===== config.mk =====
export PLATFORM = asap7
export DESIGN_NAME = add32_seq_ctrl
export DESIGN_NICKNAME = d
export VERILOG_FILES = /design/src/rtl/add32_pkg.sv /design/src/rtl/add_slice.sv /design/src/rtl/add32_seq_ctrl.sv
export SDC_FILE = /design/constraint.sdc
export NUM_CORES = 1
export LEC_CHECK = 0
export ABC_AREA = 1
export BUFFER_PORTS_ARGS = -buffer_cell BUFx4_ASAP7_75t_R
export CAP_MARGIN = 20
export CELL_PAD_IN_SITES_DETAIL_PLACEMENT = 1
export CELL_PAD_IN_SITES_GLOBAL_PLACEMENT = 2
export CORE_AREA = 0.8 0.8 15.8 16
export CORNER = TC
export DETAILED_ROUTE_END_ITERATION = 12
export DIE_AREA = 0 0 16.6 16.8
export GPL_TIMING_DRIVEN = 0
export PLACE_DENSITY = 0.87
export SKIP_LAST_GASP = 1
export SLEW_MARGIN = 10
export SYNTH_ARGS = -nofsm -noshare
export SYNTH_HDL_FRONTEND = slang
export SYNTH_HIERARCHICAL = 1
export SYNTH_MINIMUM_KEEP_SIZE = 0
export SYNTH_SLANG_ARGS = --single-unit

===== constraint.sdc =====
# times in ps, capacitances in fF
create_clock -name clk -period 925 [get_ports clk]
set_input_delay 185 -clock clk [delete_from_list [all_inputs] [get_ports clk]]
set_output_delay 185 -clock clk [all_outputs]
set_load 1 [all_outputs]

===== src/rtl/add32_pkg.sv =====
// add32_pkg: shared width, FSM state type and the full-adder cell used by
// the sequential 32-bit adder (add32_seq_ctrl / add_slice).
package add32_pkg;

    localparam int DATA_W = 32;

    typedef enum logic [1:0] {
        IDLE = 2'd0,
        RUN  = 2'd1,
        DONE = 2'd2
    } state_t;

    // One full-adder cell: returns {carry_out, sum}.
    function automatic logic [1:0] fulladder(input logic a, input logic b, input logic ci);
        return {(a & b) | (a & ci) | (b & ci), a ^ b ^ ci};
    endfunction

endpackage


===== src/rtl/add_slice.sv =====
// add_slice: combinational W-bit ripple adder built from full-adder cells.
// Also exports the carry into the slice MSB so the caller can form signed
// overflow on the final slice.
module add_slice
    import add32_pkg::*;
#(
    parameter int W = 8
) (
    input  logic [W-1:0] a,
    input  logic [W-1:0] b,
    input  logic         ci,
    output logic [W-1:0] s,
    output logic         co,
    output logic         c_msb
);

    logic [W:0] c;

    assign c[0] = ci;

    for (genvar i = 0; i < W; i++) begin : g_fa
        assign {c[i+1], s[i]} = fulladder(a[i], b[i], c[i]);
    end

    assign co    = c[W];
    assign c_msb = c[W-1];

endmodule


===== src/rtl/add32_seq_ctrl.sv =====
// add32_seq_ctrl: 32-bit adder that reuses one SLICE_W-bit add_slice over
// N = 32/SLICE_W cycles behind a valid/ready handshake (IDLE -> RUN -> DONE).
// Optional feature macro: ADD32_SEQ_SUB_EN adds a 'sub' input (A - B).
module add32_seq_ctrl
    import add32_pkg::*;
#(
    parameter int SLICE_W = 8
) (
    input  logic              clk,
    input  logic              rst_n,
    input  logic              in_valid,
    output logic              in_ready,
    input  logic [DATA_W-1:0] in_a,
    input  logic [DATA_W-1:0] in_b,
    input  logic              cin1,
`ifdef ADD32_SEQ_SUB_EN
    input  logic              sub,
`endif
    output logic              out_valid,
    input  logic              out_ready,
    output logic [DATA_W-1:0] sout,
    output logic              cout,
    output logic              ovf,
    output logic              busy
);

    localparam int N     = DATA_W / SLICE_W;
    localparam int CNT_W = (N > 1) ? $clog2(N) : 1;

    state_t              state_q, state_d;
    logic [CNT_W-1:0]    k_q, k_d;
    logic [DATA_W-1:0]   a_q, a_d;
    logic [DATA_W-1:0]   b_q, b_d;
    logic [DATA_W-1:0]   sum_q, sum_d;
    logic                c_q, c_d;
    logic                cout_q, cout_d;
    logic                ovf_q, ovf_d;
    logic                in_ready_q, in_ready_d;
    logic                out_valid_q, out_valid_d;
    logic                busy_q, busy_d;

    // Slice selection by shifting keeps the index arithmetic width-clean
    // for every legal SLICE_W, including the single-slice case.
    logic [5:0]          base;
    logic [SLICE_W-1:0]  sl_a, sl_b, sl_s;
    logic                sl_co, sl_cmsb;
    logic [DATA_W-1:0]   sl_mask, sl_ins;
    logic                last;

    assign base    = 6'(k_q) * 6'(SLICE_W);
    assign sl_a    = SLICE_W'(a_q >> base);
    assign sl_b    = SLICE_W'(b_q >> base);
    assign sl_mask = DATA_W'({SLICE_W{1'b1}}) << base;
    assign sl_ins  = DATA_W'(sl_s) << base;
    assign last    = (k_q == CNT_W'(N - 1));

    add_slice #(.W(SLICE_W)) u_slice (
        .a     (sl_a),
        .b     (sl_b),
        .ci    (c_q),
        .s     (sl_s),
        .co    (sl_co),
        .c_msb (sl_cmsb)
    );

    // Next-state and datapath: latch on accept, one slice per RUN cycle.
    always_comb begin
        state_d = state_q;
        k_d     = k_q;
        a_d     = a_q;
        b_d     = b_q;
        sum_d   = sum_q;
        c_d     = c_q;
        cout_d  = cout_q;
        ovf_d   = ovf_q;
        case (state_q)
            IDLE: begin
                if (in_valid && in_ready_q) begin
                    a_d = in_a;
                    b_d = in_b;
                    c_d = cin1;
`ifdef ADD32_SEQ_SUB_EN
                    // A - B as A + ~B + 1; cout=1 then means no borrow.
                    if (sub) begin
                        b_d = ~in_b;
                        c_d = 1'b1;
                    end
`endif
                    k_d     = '0;
                    state_d = RUN;
                end
            end
            RUN: begin
                sum_d = (sum_q & ~sl_mask) | sl_ins;
                c_d   = sl_co;
                k_d   = k_q + CNT_W'(1);
                if (last) begin
                    cout_d  = sl_co;
                    ovf_d   = sl_co ^ sl_cmsb;
                    k_d     = '0;
                    state_d = DONE;
                end
            end
            DONE: begin
                // Result taken: back to IDLE, no accept in this same cycle.
                if (out_ready) state_d = IDLE;
            end
            default: state_d = IDLE;
        endcase
        in_ready_d  = (state_d == IDLE);
        out_valid_d = (state_d == DONE);
        busy_d      = (state_d != IDLE);
    end

    // State, datapath and registered handshake outputs.
    always_ff @(posedge clk or negedge rst_n) begin
        if (!rst_n) begin
            state_q     <= IDLE;
            k_q         <= '0;
            a_q         <= '0;
            b_q         <= '0;
            sum_q       <= '0;
            c_q         <= 1'b0;
            cout_q      <= 1'b0;
            ovf_q       <= 1'b0;
            in_ready_q  <= 1'b1;
            out_valid_q <= 1'b0;
            busy_q      <= 1'b0;
        end else begin
            state_q     <= state_d;
            k_q         <= k_d;
            a_q         <= a_d;
            b_q         <= b_d;
            sum_q       <= sum_d;
            c_q         <= c_d;
            cout_q      <= cout_d;
            ovf_q       <= ovf_d;
            in_ready_q  <= in_ready_d;
            out_valid_q <= out_valid_d;
            busy_q      <= busy_d;
        end
    end

    assign in_ready  = in_ready_q;
    assign out_valid = out_valid_q;
    assign busy      = busy_q;
    assign sout      = sum_q;
    assign cout      = cout_q;
    assign ovf       = ovf_q;

endmodule


# After elaboration in Yosys (flattened, before gate mapping)
# Index checks and enable logic that the tools add are counted.
dict set report totals {
  reg_bits 106
  out_inout_bits 37
  wordCells 98
}
dict set report op_classes {
  addsub 1
  eq_ne 5
  shifts 4
  muxes 9
  bitwise 60
  reduce_logical 8
}
# cell n
set op_table {}
lappend op_table {{$shr A32 B5 Y8} 2}
lappend op_table {{$and A32 B32 Y32} 1}
lappend op_table {{$not A32 Y32} 1}
lappend op_table {{$or A32 B32 Y32} 1}
lappend op_table {{$shl A8 B5 Y32} 1}
lappend op_table {{$shl A8 B5 Y32 const A} 1}
lappend op_table {{$and A1 B1 Y1} 24}
lappend op_table {{$xor A1 B1 Y1} 17}
lappend op_table {{$or A1 B1 Y1} 16}
lappend op_table {{$mux W2} 5}
lappend op_table {{$eq A2 B2 Y1 const B} 3}
lappend op_table {{$pmux W2 S3} 1}
lappend op_table {{$reduce_and A2 Y1} 3}
lappend op_table {{$logic_not A2 Y1} 2}
lappend op_table {{$pmux W2 S2} 1}
lappend op_table {{$reduce_bool A2 Y1} 2}
lappend op_table {{$add A2 B1 Y2 const B} 1}
lappend op_table {{$eq A2 B1 Y1 const B} 1}
lappend op_table {{$ne A2 B2 Y1 const B} 1}
lappend op_table {{$pmux W1 S2} 1}
lappend op_table {{$logic_and A1 B1 Y1} 1}
lappend op_table {{$mux W1} 1}

# Logic depth before layout (Yosys ltp)
# Gate-level depths: netlist of run 1.
dict set report logic_depth {
  word_depth 26
  ltp_mapped 22
  mapped_depth_nobuf 20
}

# Cells and area by module
# The synthesis of run 1 kept the hierarchy.
# mod instances cells_per_inst area_each_um2
set by_module_without_submodules {}
lappend by_module_without_submodules {add32_seq_ctrl 1 668 87.976}
lappend by_module_without_submodules {add_slice 1 22 2.654}

# Worst setup path before layout of run 1
# Ideal clock, no wire load.
dict set report synth_path {
  kind {register to register}
  startpoint {register k_q[1]}
  endpoint {register sum_q[15], in the netlist sout[15]}
  setup_ps 23.7
  arrival_time_ps 600.0
  t_required_ps 901.3
  setup_slack_ps 301.3
  path_stages_with_launch 22
  n_path_buf 1
  synth_period_minus_slack_ps 623.7
  cell_sequence {DFFASRHQNx1 -> INVx1 -> NOR2x1 -> BUFx2 -> AOI22x1 -> NAND2x1 -> FAx1 -> INVx3 -> FAx1 -> FAx1 -> FAx1 -> INVx3 -> FAx1 -> FAx1 -> FAx1 -> INVx3 -> FAx1 -> INVx3 -> INVx1 -> NOR2x1 -> NAND2x1 -> NAND2x1}
}
dict set report synth_between {
  elab_chain_len 25
  elab_cells_between_ends 44
}
# element line
set synth_lines {}
lappend synth_lines {{start: declaration} add32_seq_ctrl.sv:31} ;# logic [CNT_W-1:0] k_q, k_d;
lappend synth_lines {{start signal: assignment} add32_seq_ctrl.sv:131} ;# k_q <= k_d;
lappend synth_lines {{$shr A32 B5 Y8 (*)} add32_seq_ctrl.sv:52} ;# assign sl_b = SLICE_W'(b_q >> base);
lappend synth_lines {{named net sl_b[0]} add32_seq_ctrl.sv:45} ;# logic [SLICE_W-1:0] sl_a, sl_b, sl_s;
lappend synth_lines {{$and A1 B1 Y1} add32_pkg.sv:15} ;# return {(a & b) | (a & ci) | (b & ci), a ^ b ^ ci};
lappend synth_lines {{$or A1 B1 Y1} add32_pkg.sv:15}
lappend synth_lines {{$or A1 B1 Y1 (*)} add32_pkg.sv:15}
lappend synth_lines {{$and A1 B1 Y1} add32_pkg.sv:15}
lappend synth_lines {{$or A1 B1 Y1} add32_pkg.sv:15}
lappend synth_lines {{$or A1 B1 Y1 (*)} add32_pkg.sv:15}
lappend synth_lines {{[... 12 more ...]} -}
lappend synth_lines {{$and A1 B1 Y1} add32_pkg.sv:15}
lappend synth_lines {{$or A1 B1 Y1} add32_pkg.sv:15}
lappend synth_lines {{$or A1 B1 Y1 (*)} add32_pkg.sv:15}
lappend synth_lines {{named net sl_cmsb} add32_seq_ctrl.sv:46} ;# logic sl_co, sl_cmsb;
lappend synth_lines {{$xor A1 B1 Y1 (*)} add32_pkg.sv:15}
lappend synth_lines {{named net sl_s[7]} add32_seq_ctrl.sv:45}
lappend synth_lines {{$shl A8 B5 Y32 (*)} add32_seq_ctrl.sv:54} ;# assign sl_ins = DATA_W'(sl_s) << base;
lappend synth_lines {{$or A32 B32 Y32 (*)} add32_seq_ctrl.sv:94} ;# sum_d = (sum_q & ~sl_mask) | sl_ins;
lappend synth_lines {{end signal: assignment} add32_seq_ctrl.sv:134} ;# sum_q <= sum_d;
lappend synth_lines {{end: declaration} add32_seq_ctrl.sv:34} ;# logic [DATA_W-1:0] sum_q, sum_d;
# The timed path passes the listed nets; every way through them passes the cells marked *.
# A chain may end at the register's enable or synchronous reset.

# Final worst setup path of run 1
dict set report layout_path {
  startpoint {register k_q[0]}
  endpoint {register sum_q[15], in the netlist sout[15]}
}
# Same word-level chain as after synthesis.

==> results.ini, run 1 <==
[run_status]
status=complete, no violations

[cells_and_area]
nets=989
diodes=0
drive_gt1_frac=0.2039
multi_input_area_um2=41.16
regArea_um2=39.80
fill_cells=1573
area_growth_pct=23.18

[placement]
hpwl_um=1491
gp_congestion=0.5415
io_buffers=105

[timing]
fin_worst_skew_ps=5.496
hold_viol=0
fin_crit_sh=0.7424
rsz0062_at_grt=no
setup_tns_ps=0
fmax_mhz=1456
slew_violations=0
maxSlewHeadroom=0.6925
worst_slew_pin_slew_ps=98.41
layout_min_cycle_time_ps=686.8
setup_viol=0

[die]
die_h_um=16.80
core_area_um2=226.2
dieArea_um2=278.9
row_count=56
initial_core_util=0.4007
io_pins=106
die_w_um=16.60

[setup_path]
r2r_slack_ps=238
r2r-end=sout[15]
required_ps=975
ff2ff_path_depth=21
critical_path_class=register to register
crit_chain=INVx1 > NOR2x1 > BUFx3 > AOI22x1 > NAND2x1 > FAx1 > INVx3 > FAx1 > FAx1 > FAx1 > INVx3 > FAx1 > FAx1 > FAx1 > INVx3 > FAx1 > INVx3 > INVx1 > NOR2x1 > NAND2x1 > NAND2x1
cpMostUsedCell=FAx1
critPathTopFamily=adder cells
cp.arrival_ps=736
path_max_fanout=10
startpoint_type=register
slowest_stage=DFFASRHQNx1
reg2reg_from=k_q[0]
cpPeakStageDelay_ps=65
cp-end-kind=register
crit_buf_inv=7

[clock_network]
cts_resized=0
clk_pin_slew_ps=32
cts-buffers-inserted=9
cts_tree=built
clock_latency_ps=69
clockBufferDepth=2
clockRootBuffer=BUFx4
post-cts-setup-buffers=0
htree_levels=3
cts.sinks=105
cts_hold_buf=0

[power_and_ir_drop]
p_leak_nw=74.02
powerDensity_nw_per_um2=8240
p_total_mw=0.9199
ir_worst_vdd_v=0.002104

[logic_synthesis]
synth.avg_cell_area_um2=0.1313
syn-cell-area_um2=90.63
synth_fa_ha_area_frac=0.01802
ys_seq_area_frac=0.4392
synth_simple_gate_area_frac=0.3292
synth_warnings=33
synth_comb_area_leader=simple AND/OR/NAND/NOR gates
synth_xor_area_frac=0.001770
synth_compound_area_frac=0.1052
yosysUniqueCellTypes=25
ys_seq_elements=105
syn_inst=690

[routing]
drt_iter0_drc=74
final_antenna_net_count=0
wl_m2_um=792
post_drt_wl_per_cell_um=1.879
drc=0
wl_m4_um=109
vias=5985
drt_pre_antenna_iters=3
routed-wl-m3_um=975
drt_wl_total_um=1934
drt-vias-per-instance=5.816

[global_route]
grt_overflow_total=0
grt_util_all_layers=0.08737
grt_max_degree=106
grt_pass1_vias=6234
grt_pass1_wl_um=3090

[job]
max-cap-violations=0

[hold_path]
hold_class=register to register
hold_path.startpoint=cout
min_to=cout
hold_depth=1

[cells by family after synthesis]
kind of cell    after synthesis
compound gates               76
buf+inv                     163
fa+ha+maj                     8
simple gates                336
xor+xnor                      1
other cells                   1
flops                       105
[where the power goes]
group | internal [mW] | leakage, nW | total (mW) | switching [mW]
Sequential | 0.218 | 17.7 | 0.242 | 0.0242
Clock | 0.0296 | 2.09 | 0.0752 | 0.0456
Combinational | 0.214 | 54.3 | 0.603 | 0.389
Total | 0.461 | 74.0 | 0.920 | 0.458
[synth_stat cells]
master / number / area, um^2
NAND2x1: 281 / 24.58
INVx1: 114 / 4.986
DFFASRHQNx1: 105 / 39.80
NOR2x1: 39 / 3.412
AOI22x1: 33 / 4.811
INVx3: 16 / 1.166
OAI21x1: 14 / 1.633
AOI21x1: 11 / 1.283
BUFx2: 10 / 0.7290
BUFx6f: 10 / 1.458
AND3x1: 8 / 0.6998
AO21x1: 8 / 0.6998
FAx1: 8 / 1.633
OA21x2: 8 / 0.8165
BUFx4f: 6 / 0.6998
BUFx3: 5 / 0.4374
NAND2x2: 4 / 0.5832
NAND3x1: 2 / 0.3208
OAI22x1: 2 / 0.2916
AND2x2: 1 / 0.08748
INVx2: 1 / 0.05832
INVx4: 1 / 0.08748
NOR2x2: 1 / 0.1458
TIEHIx1: 1 / 0.04374
XNOR2x2: 1 / 0.1604
[worst max path at each step]
stage / start / end / slack, ps / cells after the start
4_1_cts: k_q[0] / sout[15] / 236 / 21
5_1_grt: k_q[0] / sout[15] / 204 / 21
3_5_place_dp: k_q[0] / sout[15] / 237 / 21
2_1_floorplan: k_q[1] / sout[15] / 301 / 21
6_report: k_q[0] / sout[15] / 238 / 21
3_3_place_gp: k_q[0] / sout[15] / 249 / 21
[metal layers]
metal,part of all wire,GRT usage
M7,0,0
M6,0,0
M5,0.029,0.02512
M4,0.056,0.01870
M3,0.50,0.1841
M2,0.41,0.1980
[state kept, by name, summed over array words and instances (netlist names)]
name       flops
sout          32
b_q           32
c_q            1
busy           1
cout           1
in_ready       1
state_q        1
ovf            1
a_q           32
k_q            2
out_valid      1
[layout make-up]
cell class,count,share of cell area
buffer,31,0.02978
clock buffer,13,0.01293
clock inverter,3,0.002481
inverter,132,0.05642
multi-input combinational,421,0.3687
sequential,105,0.3565
tap,112,0.02925
tie,105,0.04114
timing repair buffer,107,0.1028
[layout by cell type (no fill, tap or decap), types with 2 or more instances in the layout]
cell and count:
NOR2x1 39, DFFASRHQNx1 105, OAI21x1 14, NAND2x2 4, NAND2x1 281, OAI22x1 2, BUFx6f 10, INVx4 2
NAND3x1 2, BUFx2 12, TIEHIx1 105, INVx3 17, BUFx3 5, FAx1 8, BUFx4 114, BUFx4f 6
AOI22x1 33, AND3x1 8, OA21x2 8, INVx1 114, AO21x1 8, AOI21x1 11
[stage by stage]
step                      instances    util  hold WS (ps)  area, um^2  setup WS [ps]
final                          1029  0.4936         59.52       111.6          238.2
after global routing           1029  0.4936         61.03       111.6          203.6
after CTS                      1027  0.4903         59.19       110.9          235.5
after detailed placement       1011  0.4827         60.68       109.2          237.1
after global placement         1011  0.4827         59.29       109.2          248.8
after floorplan                 794       -         54.08       95.18          301.3
Power figures use the tool's default switching activity.
==> run 2, diff against run 1 <==
--- a/config.mk
+++ b/config.mk
@@ -10,12 +10,12 @@
 export CAP_MARGIN = 20
 export CELL_PAD_IN_SITES_DETAIL_PLACEMENT = 1
 export CELL_PAD_IN_SITES_GLOBAL_PLACEMENT = 2
-export CORE_AREA = 0.8 0.8 15.8 16
+export CORE_AREA = 0.8 0.8 16.4 16.6
 export CORNER = TC
 export DETAILED_ROUTE_END_ITERATION = 12
-export DIE_AREA = 0 0 16.6 16.8
+export DIE_AREA = 0 0 17.2 17.4
 export GPL_TIMING_DRIVEN = 0
-export PLACE_DENSITY = 0.87
+export PLACE_DENSITY = 0.81
 export SKIP_LAST_GASP = 1
 export SLEW_MARGIN = 10
 export SYNTH_ARGS = -nofsm -noshare
==> constraint.sdc (replaced) <==
# times in ps, capacitances in fF
create_clock -name clk -period 684 [get_ports clk]
set_input_delay 136.8 -clock clk [delete_from_list [all_inputs] [get_ports clk]]
set_output_delay 136.8 -clock clk [all_outputs]
set_load 1 [all_outputs]
==> results.ini, run 2 (same netlist as run 1, synthesis figures left out) <==
[timing]
fin_worst_skew_ps=6.635  ; +1.139 ps
layout_min_cycle_time_ps=654.0  ; -32.71 ps
maxSlewHeadroom=0.7184  ; +0.02593
setup_viol=0  ; unchanged
slew_violations=0  ; unchanged
fin_crit_sh=0.9562  ; +0.2138
whs_ps=61.35  ; +1.829 ps
fmax_mhz=1529  ; +5.0%
worst_slew_pin_slew_ps=90.11  ; -8.297 ps
rsz0062_at_grt=no
hold_viol=0  ; unchanged

[setup_path]
critical_path_class=register to register
cp-end-kind=register
startpoint_type=register
cp.arrival_ps=706  ; -31 ps
path_max_fanout=10  ; unchanged
required_ps=735  ; -239 ps
ff2ff_path_depth=21  ; unchanged

[die]
row_count=58  ; +3.6%
io_pins=106  ; unchanged
initial_core_util=0.3721  ; -0.02859
die_w_um=17.20  ; +3.6%
die_h_um=17.40  ; +3.6%
core_area_um2=243.5  ; +7.7%
dieArea_um2=299.3  ; +7.3%

[clock_network]
clockBufferDepth=2  ; unchanged
htree_levels=3  ; unchanged
clock_latency_ps=70  ; +2 ps
cts_hold_buf=0  ; unchanged
cts-buffers-inserted=9  ; unchanged
cts.sinks=105  ; unchanged
clk_pin_slew_ps=32  ; about the same
clockRootBuffer=BUFx4
cts_tree=built

[cells_and_area]
diodes=0  ; unchanged
area_growth_pct=24.81
nets=994  ; +0.51%
post-route-cell-area_um2=113.1  ; +1.3%
post-route-util=0.4644  ; -0.02918
layout_commonest_cell=NAND2x1
mostFrequentLayoutCells=NAND2x1, BUFx4, INVx1
drive_gt1_frac=0.2126  ; +0.008655

[global_route]
grt_max_degree=106  ; unchanged
grt_overflow_total=0  ; unchanged
grt_util_all_layers=0.07892  ; -0.008451
grt_pass1_vias=5812  ; -6.8%
grt_pass1_wl_um=2973  ; -3.8%

[routing]
drc=0  ; unchanged
post_drt_wl_per_cell_um=1.811  ; -3.6%
vias=5855  ; -2.2%
final_antenna_net_count=0  ; unchanged
wl_m4_um=94  ; -14%
drt_wl_total_um=1880  ; -2.8%
drt_pre_antenna_iters=3  ; unchanged
wl_m2_um=813  ; +2.7%
routed-wl-m3_um=923  ; -5.3%
top_layer=M5
drt_iter0_drc=85  ; +15%
drt-vias-per-instance=5.641  ; -3.0%

[hold_path]
hold_depth=1  ; unchanged
hold_class=register to register

[placement]
gp_congestion=0.5408  ; -0.13%
io_buffers=105  ; unchanged
placed_area_um2=109.3  ; +0.11%
hpwl_um=1446  ; -3.0%

[job]
max-cap-violations=0  ; unchanged

[run_status]
status=complete, no violations

[power_and_ir_drop]
ir_worst_vdd_v=0.003332  ; +58%
powerDensity_nw_per_um2=11160  ; +35%
p_leak_nw=75.85  ; +2.5%

-- run 2: worst paths after layout --
| path | start | endpoint | slack (ps) |
|---|---|---|---|
| max in group asynchronous | rst_n | in_ready | 513 |
| worst min register to register | cout | cout | 61 |
| worst max register to register | k_q[0] | sout[15] | 30 |
| min in group asynchronous | rst_n | b_q[29] | 71 |
| worst min-delay path | cout | cout | 61 |
| worst max-delay path | k_q[0] | sout[15] | 30 |
-- run 2: area by class of cell --
cell class | count | area [um^2]
inverters | 132 | 6.313
repair buffers | 112 | 11.97
clock buffers | 13 | 1.677
plain buffers | 31 | 3.499
fillers | 1681 | 130.4
flip-flops and latches | 105 | 39.80
well taps | 116 | 3.383
clock inverters | 3 | 0.5395
multi-input cells | 421 | 41.33
tie cells | 105 | 4.593
-- run 2: critical path, cell delays in order, from the launching register on --
cell and delay, ps:
DFFASRHQNx1 73, BUFx6f 29, AND2x2 27, BUFx3 33, AOI22x1 21, NAND2x1 19, FAx1 36, INVx3 13
FAx1 32, FAx1 32, FAx1 38, INVx3 13, FAx1 32, FAx1 32, FAx1 39, INVx3 15
FAx1 61, INVx3 19, INVx1 15, NOR2x1 19, NAND2x1 14, NAND2x1 17
-- run 2: repair_timing --
action                                  CTS  global route
resized for setup                         1            11
cloned                                    0             0
setup buffers                             1             4
pin swaps                                 1             8
endpoints found under the setup margin    2             3
-- run 2: routing by layer --
layer	up-vias	global-route usage
M4	57	0.01932
M1	2363	-
M2	3228	0.1870
M5	0	0.01850
M6	0	0
M3	207	0.1605
M7	-	0
-- run 2: per-stage QoR --
stage | power (mW) | TNS, ps | setup WS, ps | instances
5_1_grt | 1.326 | 0 | 1.357 | 1038
3_3_place_gp | 1.146 | 0 | 0.5806 | 1015
2_1_floorplan | 0.9921 | 0 | 60.29 | 794
4_1_cts | 1.266 | 0 | 4.252 | 1032
3_5_place_dp | 1.151 | -1.795 | -1.206 | 1015
6_report | 1.263 | 0 | 29.95 | 1038
-- run 2: power breakdown --
part           total (mW)  switching [mW]  internal, mW  leakage (nW)
registers           0.326          0.0317         0.294          17.7
logic               0.823           0.524         0.299          55.6
clock network       0.114          0.0648        0.0490          2.59
total                1.26           0.621         0.642          75.8
==> run 3, diff against run 2 <==
--- a/config.mk
+++ b/config.mk
@@ -12,6 +12,7 @@
 export CELL_PAD_IN_SITES_GLOBAL_PLACEMENT = 2
 export CORE_AREA = 0.8 0.8 16.4 16.6
 export CORNER = TC
+export CTS_BUF_LIST = BUFx4_ASAP7_75t_R BUFx8_ASAP7_75t_R BUFx16f_ASAP7_75t_R
 export DETAILED_ROUTE_END_ITERATION = 12
 export DIE_AREA = 0 0 17.2 17.4
 export GPL_TIMING_DRIVEN = 0
==> constraint.sdc (replaced) <==
# times in ps, capacitances in fF
create_clock -name clk -period 740 [get_ports clk]
set_input_delay 148 -clock clk [delete_from_list [all_inputs] [get_ports clk]]
set_output_delay 148 -clock clk [all_outputs]
set_load 1 [all_outputs]
==> results.ini, run 3 (same netlist as run 1, synthesis figures left out) <==
[run_status]
status=complete, no violations

[setup_path]
crit_chain=INVx1 > NOR2x1 > BUFx3 > AOI22x1 > NAND2x1 > FAx1 > INVx3 > FAx1 > FAx1 > FAx1 > INVx3 > FAx1 > FAx1 > FAx1 > INVx3 > FAx1 > INVx3 > INVx1 > NOR2x1 > NAND2x1 > NAND2x1
cp-end-kind=register
ff2ff_path_depth=21  ; unchanged
r2r-end=sout[15]
critical_path_class=register to register
r2r_slack_ps=57  ; +27 ps
cpPeakStageDelay_ps=66  ; -7 ps
required_ps=791  ; +56 ps
slowest_stage=DFFASRHQNx1
startpoint=k_q[0]
timing.critical_path.to=sout[15]
reg2reg_from=k_q[0]
startpoint_type=register
path_max_fanout=10  ; unchanged
cpMostUsedCell=FAx1
cp.arrival_ps=735  ; +29 ps

[die]
die_h_um=17.40  ; unchanged
initial_core_util=0.3721  ; unchanged
die_w_um=17.20  ; unchanged
io_pins=106  ; unchanged
row_count=58  ; unchanged
dieArea_um2=299.3  ; unchanged
core_area_um2=243.5  ; unchanged

[timing]
fin_crit_sh=0.9232  ; -0.03297
maxSlewHeadroom=0.7002  ; -0.01815
worst_slew_pin_slew_ps=95.92  ; +5.807 ps
fin_worst_skew_ps=6.561  ; -0.07395 ps
setup_tns_ps=0  ; unchanged
slew_violations=0  ; unchanged
whs_ps=61.38  ; +0.03310 ps
setup_viol=0  ; unchanged
hold_viol=0  ; unchanged
layout_min_cycle_time_ps=683.2  ; +29.15 ps
fmax_mhz=1464  ; -4.3%
rsz0062_at_grt=no

[clock_network]
cts.sinks=105  ; unchanged
cts_resized=0  ; -1
cts-buffers-inserted=9  ; unchanged
clockRootBuffer=BUFx4
post-cts-setup-buffers=0  ; -1
clk_pin_slew_ps=31  ; about the same
clock_latency_ps=70  ; about the same
cts_tree=built
clockBufferDepth=2  ; unchanged
cts_hold_buf=0  ; unchanged
htree_levels=3  ; unchanged

[power_and_ir_drop]
internal_power_mw=0.5740  ; -11%
p_sw_mw=0.5701  ; -8.1%
seqPwrFrac=0.264  ; +0.006
p_leak_nw=74.01  ; -2.4%
powerDensity_nw_per_um2=10220  ; -8.5%
power_frac_comb=0.654  ; +0.002
ir_worst_vdd_v=0.002901  ; -13%
pwr-share-clk=0.083  ; -0.007
p_sw_frac=0.4983  ; +0.006822

[cells_and_area]
regArea_um2=39.80  ; unchanged
drive_gt1_frac=0.2039  ; -0.008655
area_growth_pct=23.54
multi_input_area_um2=41.16  ; -0.42%
fill_cells=1680  ; -0.059%
layout_commonest_cell=NAND2x1
mostFrequentLayoutCells=NAND2x1, INVx1, BUFx4
nets=989  ; -0.50%
diodes=0  ; unchanged
post-route-util=0.4597  ; -0.004730

[job]
max-cap-violations=0  ; unchanged

[global_route]
grt_overflow_total=0  ; unchanged
grt_max_degree=106  ; unchanged
grt_pass1_vias=5802  ; -0.17%
grt_util_all_layers=0.07867  ; -0.0002544
grt_pass1_wl_um=2966  ; -0.24%

[placement]
hpwl_um=1446  ; unchanged
gp_congestion=0.5408  ; unchanged
io_buffers=105  ; unchanged

[routing]
post_drt_wl_per_cell_um=1.811  ; about the same
drt_iter0_drc=98  ; +15%
vias=5839  ; -0.27%
drt-vias-per-instance=5.652  ; +0.21%
final_antenna_net_count=0  ; unchanged
drc=0  ; unchanged
drt_wl_total_um=1871  ; -0.48%
drt_pre_antenna_iters=3  ; unchanged

[hold_path]
hold_class=register to register

==> run 3: worst min-delay path by stage <==
stage | start | end | slack [ps] | cells after the start
3_3_place_gp | cout | cout | 60 | 1
4_1_cts | cout | cout | 61 | 1
2_1_floorplan | cout | cout | 54 | 1
5_1_grt | cout | cout | 63 | 1
3_5_place_dp | cout | cout | 63 | 1
6_report | cout | cout | 61 | 1
==> run 3: power by group through the flow <==
stage / clock (mW) / combinational (mW) / sequential (mW)
after floorplan: 0 / 0.613 / 0.304
after global placement: 0 / 0.751 / 0.308
after detailed placement: 0 / 0.755 / 0.309
after CTS: 0.0966 / 0.758 / 0.303
after global routing: 0.101 / 0.794 / 0.306
final: 0.0944 / 0.748 / 0.302
==> run 3: routing by layer <==
layer  up-vias  global-route usage  wire (um)
M5           0             0.01809         48
M7           -                   0          0
M4          57             0.01932         86
M3         193              0.1598        914
M1        2353                   -          -
M2        3236              0.1869        821
M6           0                   0          0
==> run 3: area by class of cell <==
| type | instances | share of cell area |
|---|---|---|
| clock buffer | 11 | 0.01133 |
| multi-input combinational | 421 | 0.3676 |
| inverter | 132 | 0.05626 |
| sequential | 105 | 0.3555 |
| buffer | 31 | 0.02969 |
| tie | 105 | 0.04102 |
| timing repair buffer | 107 | 0.1025 |
| tap | 116 | 0.03021 |
| clock inverter | 5 | 0.005860 |
==> run 3: stage by stage <==
stage / total power [mW] / instances / setup WS (ps) / area (um^2)
after detailed placement: 1.064 / 1015 / 54.79 / 109.3
after CTS: 1.158 / 1031 / 51.86 / 111.2
after global routing: 1.201 / 1033 / 30.59 / 112.0
final: 1.144 / 1033 / 56.81 / 112.0
after floorplan: 0.9170 / 794 / 116.3 / 95.18
after global placement: 1.059 / 1015 / 56.58 / 109.3
==> run 3: critical path, delay by kind of cell (launching register included) <==
kind                       cells  cell delay (ps)
buffers and inverters          7              156
and+or+nand+nor                5              118
adders and majority gates      8              293
DFF                            1               66
AOI/OAI and AO/OA              1               26
